`config.mk`:
```
export PLATFORM = asap7
export DESIGN_NAME = address_low_bus_latched
export DESIGN_NICKNAME = d
export VERILOG_FILES = /design/src/rtl/addr_bus_pkg.sv /design/src/rtl/bus_priority_mux.sv /design/src/rtl/address_low_bus_latched.sv
export SDC_FILE = /design/constraint.sdc
export NUM_CORES = 1
export LEC_CHECK = 0
export ABC_AREA = 1
export ABC_CLOCK_PERIOD_IN_PS = 235
export BUFFER_PORTS_ARGS = -buffer_cell BUFx2_ASAP7_75t_R
export CAP_MARGIN = 20
export CELL_PAD_IN_SITES_DETAIL_PLACEMENT = 2
export CELL_PAD_IN_SITES_GLOBAL_PLACEMENT = 2
export CORE_MARGIN = 1.5
export CORE_UTILIZATION = 28
export CORNER = TC
export CTS_BUF_LIST = BUFx4_ASAP7_75t_R BUFx8_ASAP7_75t_R
export DETAILED_ROUTE_END_ITERATION = 10
export GPL_TIMING_DRIVEN = 1
export PLACE_DENSITY_LB_ADDON = 0.1
export SETUP_SLACK_MARGIN = 2.0
export SYNTH_ARGS = -nofsm -noshare
export SYNTH_HDL_FRONTEND = slang
export SYNTH_SLANG_ARGS = --single-unit
```
`constraint.sdc`:
```
# times in ps, capacitances in fF
create_clock -name clk -period 235 [get_ports clk]
set_input_delay 47 -clock clk [delete_from_list [all_inputs] [get_ports clk]]
set_output_delay 47 -clock clk [all_outputs]
set_load 2 [all_outputs]
```
`src/rtl/addr_bus_pkg.sv`:
```
// Shared definitions for the address-low bus driver.
//   IDLE_*   : encodings for the IDLE_MODE parameter (bus value with no driver)
//   sat_inc  : saturating increment for counters of any width up to 32 bits
package addr_bus_pkg;

  localparam int IDLE_ZERO      = 0;
  localparam int IDLE_PRECHARGE = 1;
  localparam int IDLE_HOLD      = 2;

  // Returns value+1 unless value already sits at the all-ones ceiling of a
  // counter that is `width` bits wide; then it stays put (no wrap).
  function automatic logic [31:0] sat_inc(input logic [31:0] value,
                                          input int unsigned width);
    logic [31:0] max_v;
    max_v = (width >= 32) ? 32'hFFFF_FFFF : ((32'd1 << width) - 32'd1);
    return (value >= max_v) ? value : value + 32'd1;
  endfunction

endpackage

```
`src/rtl/bus_priority_mux.sv`:
```
// Fixed-priority bus source selector.
//   src_en_i   : per-source drive enable, index 0 has highest priority
//   src_data_i : source i occupies bits [i*WIDTH +: WIDTH]
//   raw_o      : data of the winning source, 0 when nobody drives
//   any_en_o   : at least one source is enabled
//   multi_en_o : two or more sources are enabled (driver conflict)
module bus_priority_mux #(
  parameter int WIDTH   = 8,
  parameter int NUM_SRC = 4
) (
  input  logic [NUM_SRC-1:0]       src_en_i,
  input  logic [NUM_SRC*WIDTH-1:0] src_data_i,
  output logic [WIDTH-1:0]         raw_o,
  output logic                     any_en_o,
  output logic                     multi_en_o
);

  // Scan from the lowest priority upward so the lowest enabled index is the
  // last assignment and therefore wins.
  always_comb begin
    raw_o = '0;
    for (int i = NUM_SRC - 1; i >= 0; i--) begin
      if (src_en_i[i]) raw_o = src_data_i[i*WIDTH +: WIDTH];
    end
  end

  assign any_en_o = |src_en_i;

  generate
    if (NUM_SRC == 1) begin : g_single
      assign multi_en_o = 1'b0;
    end else begin : g_multi
      always_comb begin
        logic found;
        found      = 1'b0;
        multi_en_o = 1'b0;
        for (int i = 0; i < NUM_SRC; i++) begin
          if (src_en_i[i]) begin
            if (found) multi_en_o = 1'b1;
            found = 1'b1;
          end
        end
      end
    end
  endgenerate

endmodule

```
`src/rtl/address_low_bus_latched.sv`:
```
// Address-low bus driver with output latch and conflict monitor.
//   clk, rst        : clock, synchronous active-high reset
//   src_en/src_data : per-source enables and packed source data
//   zero_mask       : bit k forces adl[k] low (k < ZERO_BITS)
//   abl_load        : capture adl into abl at the next edge
//   conflict_clr    : clear sticky flag and counter
//   adl             : combinational bus value
//   abl             : registered address-low output
//   conflict        : two or more sources enabled this cycle
//   conflict_sticky : set by any conflict until cleared
//   conflict_count  : saturating count of conflict cycles
// No valid/ready handshake: every input is sampled on every clock edge.
module address_low_bus_latched
  import addr_bus_pkg::*;
#(
  parameter int WIDTH     = 8,
  parameter int NUM_SRC   = 4,
  parameter int ZERO_BITS = 3,
  parameter int IDLE_MODE = IDLE_ZERO,
  parameter int CNT_WIDTH = 8
) (
  input  logic                     clk,
  input  logic                     rst,
  input  logic [NUM_SRC-1:0]       src_en,
  input  logic [NUM_SRC*WIDTH-1:0] src_data,
  input  logic [ZERO_BITS-1:0]     zero_mask,
  input  logic                     abl_load,
  input  logic                     conflict_clr,
  output logic [WIDTH-1:0]         adl,
  output logic [WIDTH-1:0]         abl,
  output logic                     conflict,
  output logic                     conflict_sticky,
  output logic [CNT_WIDTH-1:0]     conflict_count
);

  logic [WIDTH-1:0]     mux_raw;
  logic                 any_en;
  logic                 multi_en;
  logic [WIDTH-1:0]     keeper_q;
  logic [WIDTH-1:0]     idle_val;
  logic [WIDTH-1:0]     raw;
  logic [WIDTH-1:0]     zero_ext;
  logic [WIDTH-1:0]     abl_q;
  logic                 sticky_q, sticky_d;
  logic [CNT_WIDTH-1:0] cnt_q, cnt_d;

  bus_priority_mux #(
    .WIDTH   (WIDTH),
    .NUM_SRC (NUM_SRC)
  ) u_mux (
    .src_en_i   (src_en),
    .src_data_i (src_data),
    .raw_o      (mux_raw),
    .any_en_o   (any_en),
    .multi_en_o (multi_en)
  );

  // The keeper remembers the last driven value before zeroing, so a masked
  // idle bus still restores the full value once the mask is released.
  generate
    if (IDLE_MODE == IDLE_HOLD) begin : g_keeper
      always_ff @(posedge clk) begin
        if (rst)         keeper_q <= '0;
        else if (any_en) keeper_q <= mux_raw;
      end
    end else begin : g_no_keeper
      assign keeper_q = '0;
    end
  endgenerate

  always_comb begin
    case (IDLE_MODE)
      IDLE_PRECHARGE: idle_val = '1;
      IDLE_HOLD:      idle_val = keeper_q;
      default:        idle_val = '0;
    endcase
  end

  assign raw      = any_en ? mux_raw : idle_val;
  assign zero_ext = WIDTH'(zero_mask);
  assign adl      = raw & ~zero_ext;
  assign conflict = multi_en;

  // A conflict in the same cycle as a clear is kept as the first new event.
  always_comb begin
    sticky_d = sticky_q;
    cnt_d    = cnt_q;
    if (conflict_clr) begin
      sticky_d = conflict;
      cnt_d    = conflict ? CNT_WIDTH'(1) : '0;
    end else if (conflict) begin
      sticky_d = 1'b1;
      cnt_d    = CNT_WIDTH'(sat_inc(32'(cnt_q), CNT_WIDTH));
    end
  end

  always_ff @(posedge clk) begin
    if (rst) begin
      abl_q    <= '0;
      sticky_q <= 1'b0;
      cnt_q    <= '0;
    end else begin
      if (abl_load) abl_q <= adl;
      sticky_q <= sticky_d;
      cnt_q    <= cnt_d;
    end
  end

  assign abl             = abl_q;
  assign conflict_sticky = sticky_q;
  assign conflict_count  = cnt_q;

endmodule

```
Word-level counts from Yosys, hierarchy flattened
Index checks and enable logic that the tools add are counted.
{ "totals": {"reg_bits": 17, "inputBits": 43, "output_inout_bits": 26, "elab_cells": 31} }
{ "op_classes": {"n_addsub": 1, "n_lt_le_gt_ge": 1, "eq_ne": 1, "muxes": 20, "n_bitwise": 2, "n_reduce_logical": 3} }
{ "ops": {"columns": ["op", "count"], "rows": [
  ["$mux 8", 8],
  ["$mux 1", 12],
  ["$add 8x1->8 const B", 1],
  ["$and 8x8->8", 1],
  ["$ge 8x8->1 const B", 1],
  ["$not 3->8", 1],
  ["$reduce_or 4->1", 1],
  ["$ne 2x2->1 const B", 1],
  ["$reduce_and 2->1", 1],
  ["$reduce_bool 2->1", 1]
]} }

Longest topological paths before layout
Gate-level depths: netlist of the first run.
{ "logic_depth": {"depth_word": 9, "ltp_mapped": 7, "ltp_nobuf": 7} }

Modules after synthesis
A second synthesis of the first run with hierarchy kept.
{ "hier_totals": {"cells_unflattened": 210, "hier_area_um2": 22.876} }
{ "modules_own_cells": {"columns": ["module", "instances", "cells_per_inst", "area_each_um2", "seq_area_each_um2"], "rows": [
  ["address_low_bus_latched", 1, 123, 14.551, 4.957],
  ["bus_priority_mux", 1, 87, 8.325, 0.000]
]} }

Worst setup path before layout of the first run
No wires, ideal clock.
{ "synth_timing": {"path_kind": "in2out", "startpoint": "input port src_en[0]", "endpoint": "output port adl[0]", "t_arrival_ps": 177.9, "required_time_ps": 188.0, "path_slack_ps": 10.1, "cell_stages": 6, "n_path_buf": 1, "path_cell_list": "BUFx6f > INVx1 > OA21x2 > OA21x2 > OAI21x1 > INVx1"} }
{ "synth_via": {"elab_chain_cells": 3, "word_cells_on_any_way": 4, "classes_between": "mux: 2; bitwise: 1; reduce/logical: 1"} }
{ "synth_rtl": {"columns": ["item", "line_no", "source"], "rows": [
  ["from (decl)", "address_low_bus_latched.sv:24", "input logic [NUM_SRC-1:0] src_en,"],
  ["$reduce_or 4->1 or $mux 8 (tied branches)", "bus_priority_mux.sv:27, bus_priority_mux.sv:23", null],
  ["$mux 8 (*)", "address_low_bus_latched.sv:79", "assign raw = any_en ? mux_raw : idle_val;"],
  ["$and 8x8->8 (*)", "address_low_bus_latched.sv:81", "assign adl = raw & ~zero_ext;"],
  ["to (decl)", "address_low_bus_latched.sv:29", "output logic [WIDTH-1:0] adl,"]
]} }
Every way passes the cells marked *; elsewhere a longest branch is shown, timed or not.

Worst setup path in the final report of the first run
{ "layout_timing": {"startpoint": "input port src_en[0]", "endpoint": "output port adl[2]"} }
The elaborated chain is that of the path after synthesis.

==> results of run 1 <==
-- cells in the final DEF (no fill, tap or decap), types with 4 or more instances in the layout --
cell type / n
DFFHQNx1: 17
OAI21x1: 12
AOI22x1: 6
INVx1: 45
INVx2: 6
BUFx3: 22
NAND2x1: 17
AOI21x1: 19
NOR2x1: 13
AO21x1: 12
OA21x2: 12
BUFx2: 65
BUFx6f: 4
-- registers in the layout, summed over array words and instances (netlist names) --
register         cells
conflict_count       8
conflict_sticky      1
abl                  8
-- how the worst min path moves through the flow --
stage | from | end | slack, ps | cells past startpoint
6_report | rst | conflict_count[0] | 24 | 2
4_1_cts | rst | conflict_count[0] | 24 | 2
5_1_grt | abl_load | abl[6] | 26 | 2
3_3_place_gp | conflict_sticky | conflict_sticky | 55 | 1
3_5_place_dp | conflict_sticky | conflict_sticky | 54 | 1
2_1_floorplan | conflict_sticky | conflict_sticky | 52 | 1
-- what timing repair did --
item                                    in CTS  in global routing
pin swaps                                    0                  1
endpoints found under the setup margin       8                  9
gates resized for setup                      8                  2
setup buffers                                1                  3
-- stage by stage --
step	cells	util, %	instance area [um2]	hold WS [ps]
after floorplan	182	-	19.8	52.0
after global placement	323	40.7	27.6	55.5
after detailed placement	323	40.7	27.6	53.6
after CTS	328	41.7	28.2	24.0
after global routing	331	42.1	28.5	25.9
final	331	42.1	28.5	23.7
-- kinds of logic (layout without fill, tap and decap cells) --
kind of cell | count (synthesis) | count (layout) | synth area share (%)
flops | 17 | 17 | 25.0
buf+inv | 56 | 145 | 14.6
simple gates | 46 | 46 | 24.4
compound gates | 63 | 63 | 36.0
-- area by class of cell --
class                   count  area share, %
inverters                  50           7.92
repair buffers             91           25.4
multi-input cells         109           41.9
clock inverters             1          0.204
flip-flops and latches     17           17.4
well taps                  60           6.13
clock buffers               3           1.07
-- power by group through the flow --
stage	registers, mW	logic, mW	clock network (mW)
4_1_cts	0.0931	0.0849	0.0535
5_1_grt	0.0932	0.0892	0.0563
6_report	0.0931	0.0839	0.0524
3_3_place_gp	0.0965	0.0829	0
3_5_place_dp	0.0965	0.0832	0
2_1_floorplan	0.0960	0.0487	0
-- metal layers --
layer  part of all wire [%]  wire length [um]  vias up
M7                        0                 0        -
M6                        0                 0        0
M5                      6.0                32        0
M4                       12                63       35
M3                       49               263       88
M2                       33               178      854
M1                        -                 -      747
-- synthesized netlist by cell type --
master	count	area, um2
INVx1	49	2.14
AOI21x1	19	2.22
DFFHQNx1	17	4.96
NAND2x1	17	1.49
NOR2x1	13	1.14
AO21x1	12	1.05
OA21x2	12	1.22
OAI21x1	12	1.40
AOI22x1	6	0.875
BUFx2	4	0.292
NOR3x1	3	0.481
OR3x1	3	0.262
NAND2x2	2	0.292
NAND3x1	2	0.321
NOR2x2	2	0.292
AND2x2	1	0.0875
AND3x1	1	0.0875
BUFx12f	1	0.262
BUFx6f	1	0.146
INVx2	1	0.0583
NAND3x2	1	0.292
OA31x2	1	0.219
OAI22x1	1	0.146
OR2x2	1	0.0875
-- critical path, stage by stage --
cell,delay (ps)
BUFx2,19
BUFx6f,19
NOR2x2,11
INVx2,10
AO21x1,24
OAI21x1,15
INVx1,10
BUFx2,22
==> summary.md, run 1 <==
| Metric | Value |
|---|---|
| Synth Register Bits | `17` |
| Grt peak-use layer | `M3` |
| Root Driver | `BUFx4` |
| Clock share of power | `between 20% and 30%` |
| Largest net degree at the start of global routing | `13` |
| M2 Usage GRT | `9.31%` |
| Routed via count | `1724` |
| Min Tclk post-route | `around 230 ps` |
| Worst r2r path cells | `7` |
| H-tree Lvls | `1` |
| First-pass GRT wire length | `approximately 920 um` |
| Final Cycle Share | `95.8%` |
| Placeable Area | `67.8 um2` |
| Overflow left after global routing | `0` |
| Num ports | `69` |
| Vias/cell | `between 5 and 6` |
| Setup TNS | `0 ps` |
| Peak supply drop | `1.70 mV` |
| HP Class | `in -> reg` |
| Critical path class | `in -> out` |
| Clock insertion delay at the later pin of the skew report | `51 ps` |
| Worst reg2reg startpoint | `conflict_count[5]` |
| Drc violations | `0` |
| Slew @ Worst Pin | `58.8 ps` |
| Reg2reg setup slack | `between 15 and 20 ps` |
| Multi-input gate area | `12.0 um2` |
| CTS hold repair buffers | `0` |
| Die W | `11.4 um` |
| Max-cap violations | `0` |
| Launching element type of the critical path | `primary input` |
| Cells after Synth | `approximately 180` |
| CTS buffer count | `3` |
| Worst Setup SP | `src_en[0]` |
| # port buffers | `68` |
| DIE AREA | `130 um2` |
| Mapped Nets | `225` |
| Post-synthesis cell type count | `24` |
| Hpwl dp | `494 um` |
| Die Span Y | `11.4 um` |
| Pre-Repair DR Iteration Count | `2` |
| Initial cell density of the core | `~29%` |
| Crit. End Element | `primary output` |
| GRT Overall Usage | `5.28%` |
| Final ANT Viol Nets | `0` |
| Sequential Power Share | `40.6%` |
| Setup WS pre-CTS | `-3.99 ps` |
| Final Hold Fails | `0` |
| Status | `completed` |
| Row Count | `30` |
| Area Overhead vs Synth | `44.0%` |
| Critical Path Fanout Max | `3` |
| CP arrival | `178 ps` |
| Slew Limit Headroom | `roughly four fifths` |
| Required @ worst endpoint | `188 ps` |
| Fin nets | `315` |
| Clock skew | `2.00 ps` |
| Clock Sinks | `17` |
| Post-Syn Area per Cell | `0.109 um2` |
| Post-synthesis sequential area ratio | `about 25%` |
| Diodes inserted | `0` |
| GR Util M3 | `a little over a tenth` |
| Ys Warns | `1` |
| Combinational share of power | `36.6%` |
| Max Freq | `4440 MHz` |
| RSZ-0062 raised after global routing | `false` |
| Setup WS post-layout | `approximately 10 ps` |
| CTS tree | `built` |
| GP Congestion | `slightly above 0.5` |
| NetSw | `73.6 uW` |
| Vias in the first global route | `about 1900` |
| Pint | `156 uW` |
| Reg area | `4.96 um2` |
| Final wirelength | `537 um` |
| FF-to-FF End | `conflict_count[5]` |
| Fin. max-slew vios | `0` |
| Total power | `229 uW` |
| Finish-stage setup viols | `0` |
| Mapped cell area | `19.8 um2` |
| Clk pin slew, worst setup/hold paths | `a little over 20 ps` |
| Clk buf depth | `2` |
| Fillers | `498` |
| DRT iter0 DRCs | `13` |
| Switching part of the total | `between 30% and 40%` |
| DR WL/cell | `between 1.5 and 2 um` |
| LEAKAGE | `23.3 nW` |
| CP Capture Point | `adl[2]` |
| Fraction of layout cells with a size suffix above 1 | `44.3%` |
| Routing usage on M4 | `3.17%` |
| Pwr dens | `8040 nW/um2` |
Note: power is estimated with default switching activity, not from simulation.
==> run 2, diff against run 1 <==
--- a/config.mk
+++ b/config.mk
@@ -17,6 +17,7 @@
 export CTS_BUF_LIST = BUFx4_ASAP7_75t_R BUFx8_ASAP7_75t_R
 export DETAILED_ROUTE_END_ITERATION = 10
 export GPL_TIMING_DRIVEN = 1
+export MAX_ROUTING_LAYER = M5
 export PLACE_DENSITY_LB_ADDON = 0.1
 export SETUP_SLACK_MARGIN = 2.0
 export SYNTH_ARGS = -nofsm -noshare
==> run 2 against run 1 <==
  * Non-clock buffer count unchanged
  * Die area unchanged
  * Maximum frequency down 0.21%
  * Wire length down 1.7%
  * Critical path type unchanged
  * Sequential share of layout area unchanged
  * Utilization unchanged
  * Flip-flop and latch count unchanged
  * Critical path depth unchanged
==> summary.md, run 2 (same netlist as run 1, synthesis figures left out) <==
| Metric | Value |
|---|---|
| Slowest-stage cell, CP | `OR3x1` |
| M3 wire len | `243 um (-7.6%)` |
| Placeable Area | `67.8 um2 (unchanged)` |
| Final Cycle Share | `95.9% (+0.20 points)` |
| CTS buffer count | `3 (unchanged)` |
| Launching element type of the critical path | `primary input` |
| # port buffers | `68 (unchanged)` |
| Pre-Repair DR Iteration Count | `2 (unchanged)` |
| NetSw | `73.8 uW (+0.26%)` |
| M2 WL | `177 um (-0.56%)` |
| Pint | `156 uW (about the same)` |
| Clk buf depth | `2 (unchanged)` |
| First-pass GRT wire length | `898 um (-2.7%)` |
| Reg area | `4.96 um2 (unchanged)` |
| Placed cell area | `27.6 um2 (unchanged)` |
| Overflow left after global routing | `0 (unchanged)` |
| DIE AREA | `130 um2 (unchanged)` |
| Max incr delay on CP | `26 ps (+3 ps)` |
| Vias/cell | `5.12 (-1.6%)` |
| Vias in the first global route | `1953 (+2.0%)` |
| Peak supply drop | `1.73 mV (+1.8%)` |
| Diodes inserted | `0 (unchanged)` |
| GRT Overall Usage | `6.76% (+1.5 points)` |
| Cell Chain, Critical Path | `BUFx2 > INVx2 > BUFx3 > OR3x1 > INVx1 > OAI21x1 > INVx1 > BUFx2` |
| Final instance area | `28.5 um2 (unchanged)` |
| Final ANT Viol Nets | `0 (unchanged)` |
| Status | `completed` |
| Clock Sinks | `17 (unchanged)` |
| Drc violations | `0 (unchanged)` |
| Critical path class | `in -> out` |
| DRT iter0 DRCs | `9 (-4)` |
| Clk pin slew, worst setup/hold paths | `20 ps (about the same)` |
| CTS hold repair buffers | `0 (unchanged)` |
| Largest net degree at the start of global routing | `13 (unchanged)` |
| Routed wl M4 | `66 um (+4.8%)` |
| Setup WS pre-CTS | `-3.50 ps (+0.493 ps)` |
| RSZ-0062 raised after global routing | `false` |
| GP Congestion | `0.539 (+5.7%)` |
| Max Freq | `4440 MHz (-0.21%)` |
| Setup TNS | `0 ps (unchanged)` |
| Initial cell density of the core | `29.2% (unchanged)` |
| Multi-input gate area | `12.0 um2 (unchanged)` |
| Clock skew | `2.31 ps (+0.310 ps)` |
| Critical Path Fanout Max | `3 (unchanged)` |
| Final Hold Fails | `0 (unchanged)` |
| HP Class | `in -> reg` |
| CTS tree | `built` |
| Max-cap violations | `0 (unchanged)` |
| Routed via count | `1696 (-1.6%)` |
| Final core area utilization | `42.1% (unchanged)` |
| Setup WS post-layout | `9.52 ps (-0.466 ps)` |
| Root Driver | `BUFx4` |
| Final wirelength | `528 um (-1.7%)` |
| CP arrival | `178 ps (about the same)` |
| Slew Limit Headroom | `82.5% (+0.85 points)` |
| Area Overhead vs Synth | `44.0% (unchanged)` |
| Sequential Power Share | `40.6% (about the same)` |
| Slew @ Worst Pin | `56.0 ps (-2.73 ps)` |
| Finish-stage setup viols | `0 (unchanged)` |
| Die W | `11.4 um (unchanged)` |
| Num ports | `69 (unchanged)` |
| Required @ worst endpoint | `188 ps (about the same)` |
| Die Span Y | `11.4 um (unchanged)` |
| Fin nets | `315 (unchanged)` |
| Fin. max-slew vios | `0 (unchanged)` |
| Clock insertion delay at the later pin of the skew report | `51 ps (about the same)` |
| Fraction of layout cells with a size suffix above 1 | `44.3% (unchanged)` |
| Combinational share of power | `36.5% (about the same)` |
| DR WL/cell | `1.60 um (-1.7%)` |
| Hpwl dp | `497 um (+0.61%)` |
| Row Count | `30 (unchanged)` |
| H-tree Lvls | `1 (unchanged)` |
| Crit. End Element | `primary output` |
| Clock share of power | `22.9% (about the same)` |
| Pwr dens | `8050 nW/um2 (about the same)` |
| Leading cell type in the layout, fill and taps excluded | `BUFx2` |
| LEAKAGE | `23.3 nW (unchanged)` |
| Most frequent cells in the layout | `BUFx2, INVx1, BUFx3` |
| Switching part of the total | `32.2% (+0.057 points)` |
| Min Tclk post-route | `225 ps (+0.466 ps)` |
| Fillers | `489 (-1.8%)` |
[run 2: cell counts in the layout (fill, tap and decap cells not counted)]
No cell type changed its count.
[run 2: stage by stage]
step | power (mW) | cells | hold WS [ps]
after floorplan | 0.145 | 182 | 52.0
final | 0.230 | 331 | 23.6
after detailed placement | 0.180 | 323 | 54.9
after CTS | 0.232 | 328 | 24.5
after global placement | 0.179 | 323 | 55.5
after global routing | 0.239 | 331 | 25.8
[run 2: layout make-up]
type / instances / area share (%)
Tap cell: 60 / 6.13
Inverter: 50 / 7.92
Clock buffer: 3 / 1.07
Timing Repair Buffer: 91 / 25.4
Multi-Input combinational cell: 109 / 41.9
Sequential cell: 17 / 17.4
Clock inverter: 1 / 0.204
[run 2: worst max-delay path, delay by kind of cell]
kind / cells / cell delay (ps)
AO/OA/AOI/OAI: 1 / 12
buffers and inverters: 6 / 92
AND/OR/NAND/NOR: 1 / 26
[run 2: final timing paths]
check / slack, ps / endpoint / from / cells past startpoint
setup / recovery: 10 / adl[0] / src_en[3] / 8
hold / removal: 24 / conflict_count[0] / rst / 2
setup reg to reg: 22 / conflict_count[3] / conflict_count[0] / 7
hold reg to reg: 55 / conflict_sticky / conflict_sticky / 1
[run 2: timing repair]
| action | in CTS | in global routing |
|---|---|---|
| pin swaps | 0 | 1 |
| gates resized for setup | 8 | 2 |
| setup buffers | 1 | 3 |
| endpoints found under the setup margin | 8 | 9 |
[run 2: power groups by stage]
| stage | Combinational (mW) | Sequential (mW) | Clock [mW] |
|---|---|---|---|
| after global routing | 0.0891 | 0.0932 | 0.0563 |
| final | 0.0838 | 0.0931 | 0.0526 |
| after CTS | 0.0850 | 0.0931 | 0.0541 |
| after detailed placement | 0.0833 | 0.0965 | 0 |
| after floorplan | 0.0487 | 0.0960 | 0 |
| after global placement | 0.0829 | 0.0965 | 0 |
[run 2: routing by layer]
layer	track usage, %	vias up	share of wire, %
M7	-	-	0
M6	-	0	0
M5	3.05	0	7.8
M4	3.32	37	13
M3	10.3	79	46
M2	8.91	833	34
M1	-	747	-
==> run 3, diff against run 2 <==
--- a/config.mk
+++ b/config.mk
@@ -6,13 +6,13 @@
 export NUM_CORES = 1
 export LEC_CHECK = 0
 export ABC_AREA = 1
-export ABC_CLOCK_PERIOD_IN_PS = 235
+export ABC_CLOCK_PERIOD_IN_PS = 200
 export BUFFER_PORTS_ARGS = -buffer_cell BUFx2_ASAP7_75t_R
 export CAP_MARGIN = 20
 export CELL_PAD_IN_SITES_DETAIL_PLACEMENT = 2
 export CELL_PAD_IN_SITES_GLOBAL_PLACEMENT = 2
 export CORE_MARGIN = 1.5
-export CORE_UTILIZATION = 28
+export CORE_UTILIZATION = 27
 export CORNER = TC
 export CTS_BUF_LIST = BUFx4_ASAP7_75t_R BUFx8_ASAP7_75t_R
 export DETAILED_ROUTE_END_ITERATION = 10
@@ -22,4 +22,6 @@
 export SETUP_SLACK_MARGIN = 2.0
 export SYNTH_ARGS = -nofsm -noshare
 export SYNTH_HDL_FRONTEND = slang
+export SYNTH_HIERARCHICAL = 1
+export SYNTH_MINIMUM_KEEP_SIZE = 0
 export SYNTH_SLANG_ARGS = --single-unit
==> constraint.sdc (replaced) <==
# times in ps, capacitances in fF
create_clock -name clk -period 200 [get_ports clk]
set_input_delay 40 -clock clk [delete_from_list [all_inputs] [get_ports clk]]
set_output_delay 40 -clock clk [all_outputs]
set_load 2 [all_outputs]
==> run 3 against run 2 <==
  * The flow now finishes with violations (negative setup slack)
  * Flip-flop and latch count unchanged
  * Clock power rose by 18%
  * Largest cell class unchanged
  * Global-route usage rose by 0.82 points
  * Combinational power up 63%
  * First-iteration DRC count is 110% higher
  * Cell count up 18%
  * Sequential share of layout area shrank 3.9 points
  * Synthesized cell count up 15%
==> summary.md, run 3 <==
| Metric | Value |
|---|---|
| Status | `finished, violations left` |
| Failing checks | `negative setup slack` |
| Synth async-reset ratio | `0% (unchanged)` |
| Post-synth top cells | `INVx1, NAND2x1, AOI21x1, DFFHQNx1, OA21x2` |
| Slew Limit Headroom | `72.1% (-10 points)` |
| Clk pin slew, worst setup/hold paths | `21 ps (about the same)` |
| Required @ worst endpoint | `160 ps (-28 ps)` |
| GRT Overall Usage | `7.58% (+0.82 points)` |
| Launching element type of the critical path | `primary input` |
| Root Driver | `BUFx4` |
| Clock insertion delay at the later pin of the skew report | `51 ps (about the same)` |
| Min Tclk post-route | `approximately 210 ps` |
| CP arrival | `172 ps (-7 ps)` |
| Largest net degree at the start of global routing | `12 (-1)` |
| Die Span Y | `12.2 um (+6.9%)` |
| Reg area | `4.96 um2 (unchanged)` |
| First-pass GRT wire length | `1.09 mm (+21%)` |
| Largest cells by area after synthesis | `DFFHQNx1, NAND2x1, AOI21x1, OAI21x1, INVx1` |
| Crit. End Element | `primary output` |
| Clock Sinks | `17 (unchanged)` |
| Clock skew | `2.76 ps (+0.455 ps)` |
| Clk buf depth | `2 (unchanged)` |
| Routing usage on M4 | `3.38% (+0.060 points)` |
| Fin nets | `368 (+17%)` |
| Post-Syn Area per Cell | `0.109 um2 (about the same)` |
| Row Count | `33 (+10%)` |
| Total power | `307 uW (+34%)` |
| Final Cycle Share | `106%` |
| Critical Path Fanout Max | `8 (+5)` |
| Max Freq | `about 4700 MHz` |
| Synth area leader | `DFFHQNx1` |
| Critical path class | `in -> out` |
| Reg2reg setup slack | `-7 ps (-29 ps)` |
| Hpwl dp | `585 um (+18%)` |
| Ys Warns | `33 (+32)` |
| Fin Hold WS | `19.1 ps (-4.51 ps)` |
| Die W | `12.2 um (+6.9%)` |
| Final wirelength | `699 um (+32%)` |
| Post-synthesis cell type count | `22 (-8.3%)` |
| Num ports | `69 (unchanged)` |
| CTS tree | `built` |
| Most frequent cell after synthesis | `INVx1` |
| HP Class | `in -> reg` |
| Placeable Area | `81.8 um2 (+21%)` |
| Share of the synthesized area in the top cell type | `21.7% (-3.3 points)` |
| Grt peak-use layer | `M3` |
| LEAKAGE | `37.1 nW (+59%)` |
| Worst r2r path cells | `7 (unchanged)` |
| Drc violations | `0 (unchanged)` |
| Synth Register Bits | `17 (unchanged)` |
| Routed via count | `2036 (+20%)` |
| Final Hold Fails | `0 (unchanged)` |
| Slew @ Worst Pin | `89.2 ps (+33.2 ps)` |
| Overflow left after global routing | `0 (unchanged)` |
| Leading cell type in the layout, fill and taps excluded | `BUFx2` |
| Multi-input gate area | `15.2 um2 (+27%)` |
| Peak supply drop | `2.26 mV (+31%)` |
| Cells after Synth | `210 (+15%)` |
| Post-synthesis sequential area ratio | `21.7% (-3.3 points)` |
| Most frequent cells in the layout | `BUFx2, BUFx3, NAND2x1` |
| Final core area utilization | `45.1% (+3.0 points)` |
| Hold Path Stages | `3 (+1)` |
| Diodes inserted | `0 (unchanged)` |
| Finish-stage setup viols | `14 (+14)` |
| Synth Flop Type | `DFFHQNx1` |
| DRT iter0 DRCs | `19 (+10)` |
| Vias in the first global route | `2282 (+17%)` |
| DIE AREA | `149 um2 (+14%)` |
| GR Util M3 | `11.9% (+1.6 points)` |
| M2 Usage GRT | `10.9% (+2.0 points)` |
| # port buffers | `68 (unchanged)` |
| GP Congestion | `0.563 (+4.4%)` |
| RSZ-0062 raised after global routing | `true` |
| Layout Cells excl Fill | `390 (+18%)` |
| DR WL/cell | `1.79 um (+12%)` |
| Mapped cell area | `22.9 um2 (+15%)` |
| CTS buffer count | `3 (unchanged)` |
| Fraction of layout cells with a size suffix above 1 | `55.2% (+11 points)` |
| Mapped Nets | `253 (+12%)` |
| Area Overhead vs Synth | `61.4%` |
| Vias/cell | `5.22 (+1.9%)` |
| Initial cell density of the core | `28.0% (-1.3 points)` |
| H-tree Lvls | `1 (unchanged)` |
| Fin. max-slew vios | `0 (unchanged)` |
| Pre-Repair DR Iteration Count | `2 (unchanged)` |
| Final ANT Viol Nets | `0 (unchanged)` |
| Max-cap violations | `0 (unchanged)` |
| Pwr dens | `8310 nW/um2 (+3.3%)` |
| Fillers | `558 (+14%)` |
| Setup WS post-layout | `-12.0 ps (-21.5 ps)` |
| Cells after DPL | `364 (+13%)` |
-- run 3: layout make-up --
cell class	instances	share of cell area [%]
Clock inverter	1	0.158
Tap cell	66	5.21
Clock buffer	3	0.829
Multi-Input combinational cell	137	41.2
Sequential cell	17	13.4
Inverter	45	6.36
Timing Repair Buffer	121	32.9
-- run 3: path summary, 6_finish.rpt --
| path | startpoint | endpoint |
|---|---|---|
| setup / recovery | src_en[1] | adl[2] |
| hold / removal | rst | conflict_count[2] |
| setup reg to reg | conflict_count[0] | conflict_count[5] |
| hold reg to reg | conflict_sticky | conflict_sticky |
-- run 3: power by group --
group          leakage (nW)  internal [mW]  switching (mW)
clock                 0.409         0.0285          0.0338
sequential             3.80          0.106         0.00170
combinational          32.8         0.0736          0.0636
-- run 3: worst max-delay path: stages --
cell	delay [ps]
BUFx12f	16
INVx5	8
NAND2x2	8
OR3x2	48
AND3x1	28
BUFx3	21
-- run 3: cell families after synthesis --
logic type / synth area share (%)
compound gates: 30.2
buf+inv: 16.2
flops: 21.7
fa+ha+maj: 0.574
simple gates: 31.4
-- run 3: repair_timing --
action                     CTS  global route
hold buffers                 0             0
pin swaps                   30            16
cloned                       2             0
setup buffers               19             5
setup endpoints to repair   22            22
hold endpoints to repair     0             0
gates resized for setup     84             7
-- run 3: metal layers --
layer	share of wire, %	wire length, um
M4	9.2	64
M3	47	331
M7	0	0
M5	7.0	49
M2	36	254
M6	0	0
-- run 3: metrics by stage --
stage          setup TNS, ps  instance area [um2]  setup WS, ps
6_report                -118                 36.9         -12.0
5_1_grt                 -228                 36.9         -17.3
4_1_cts                 -132                 36.0         -12.9
3_5_place_dp            -627                 31.2         -40.7
3_3_place_gp            -608                 31.2         -39.2
2_1_floorplan           -186                 23.4         -34.7
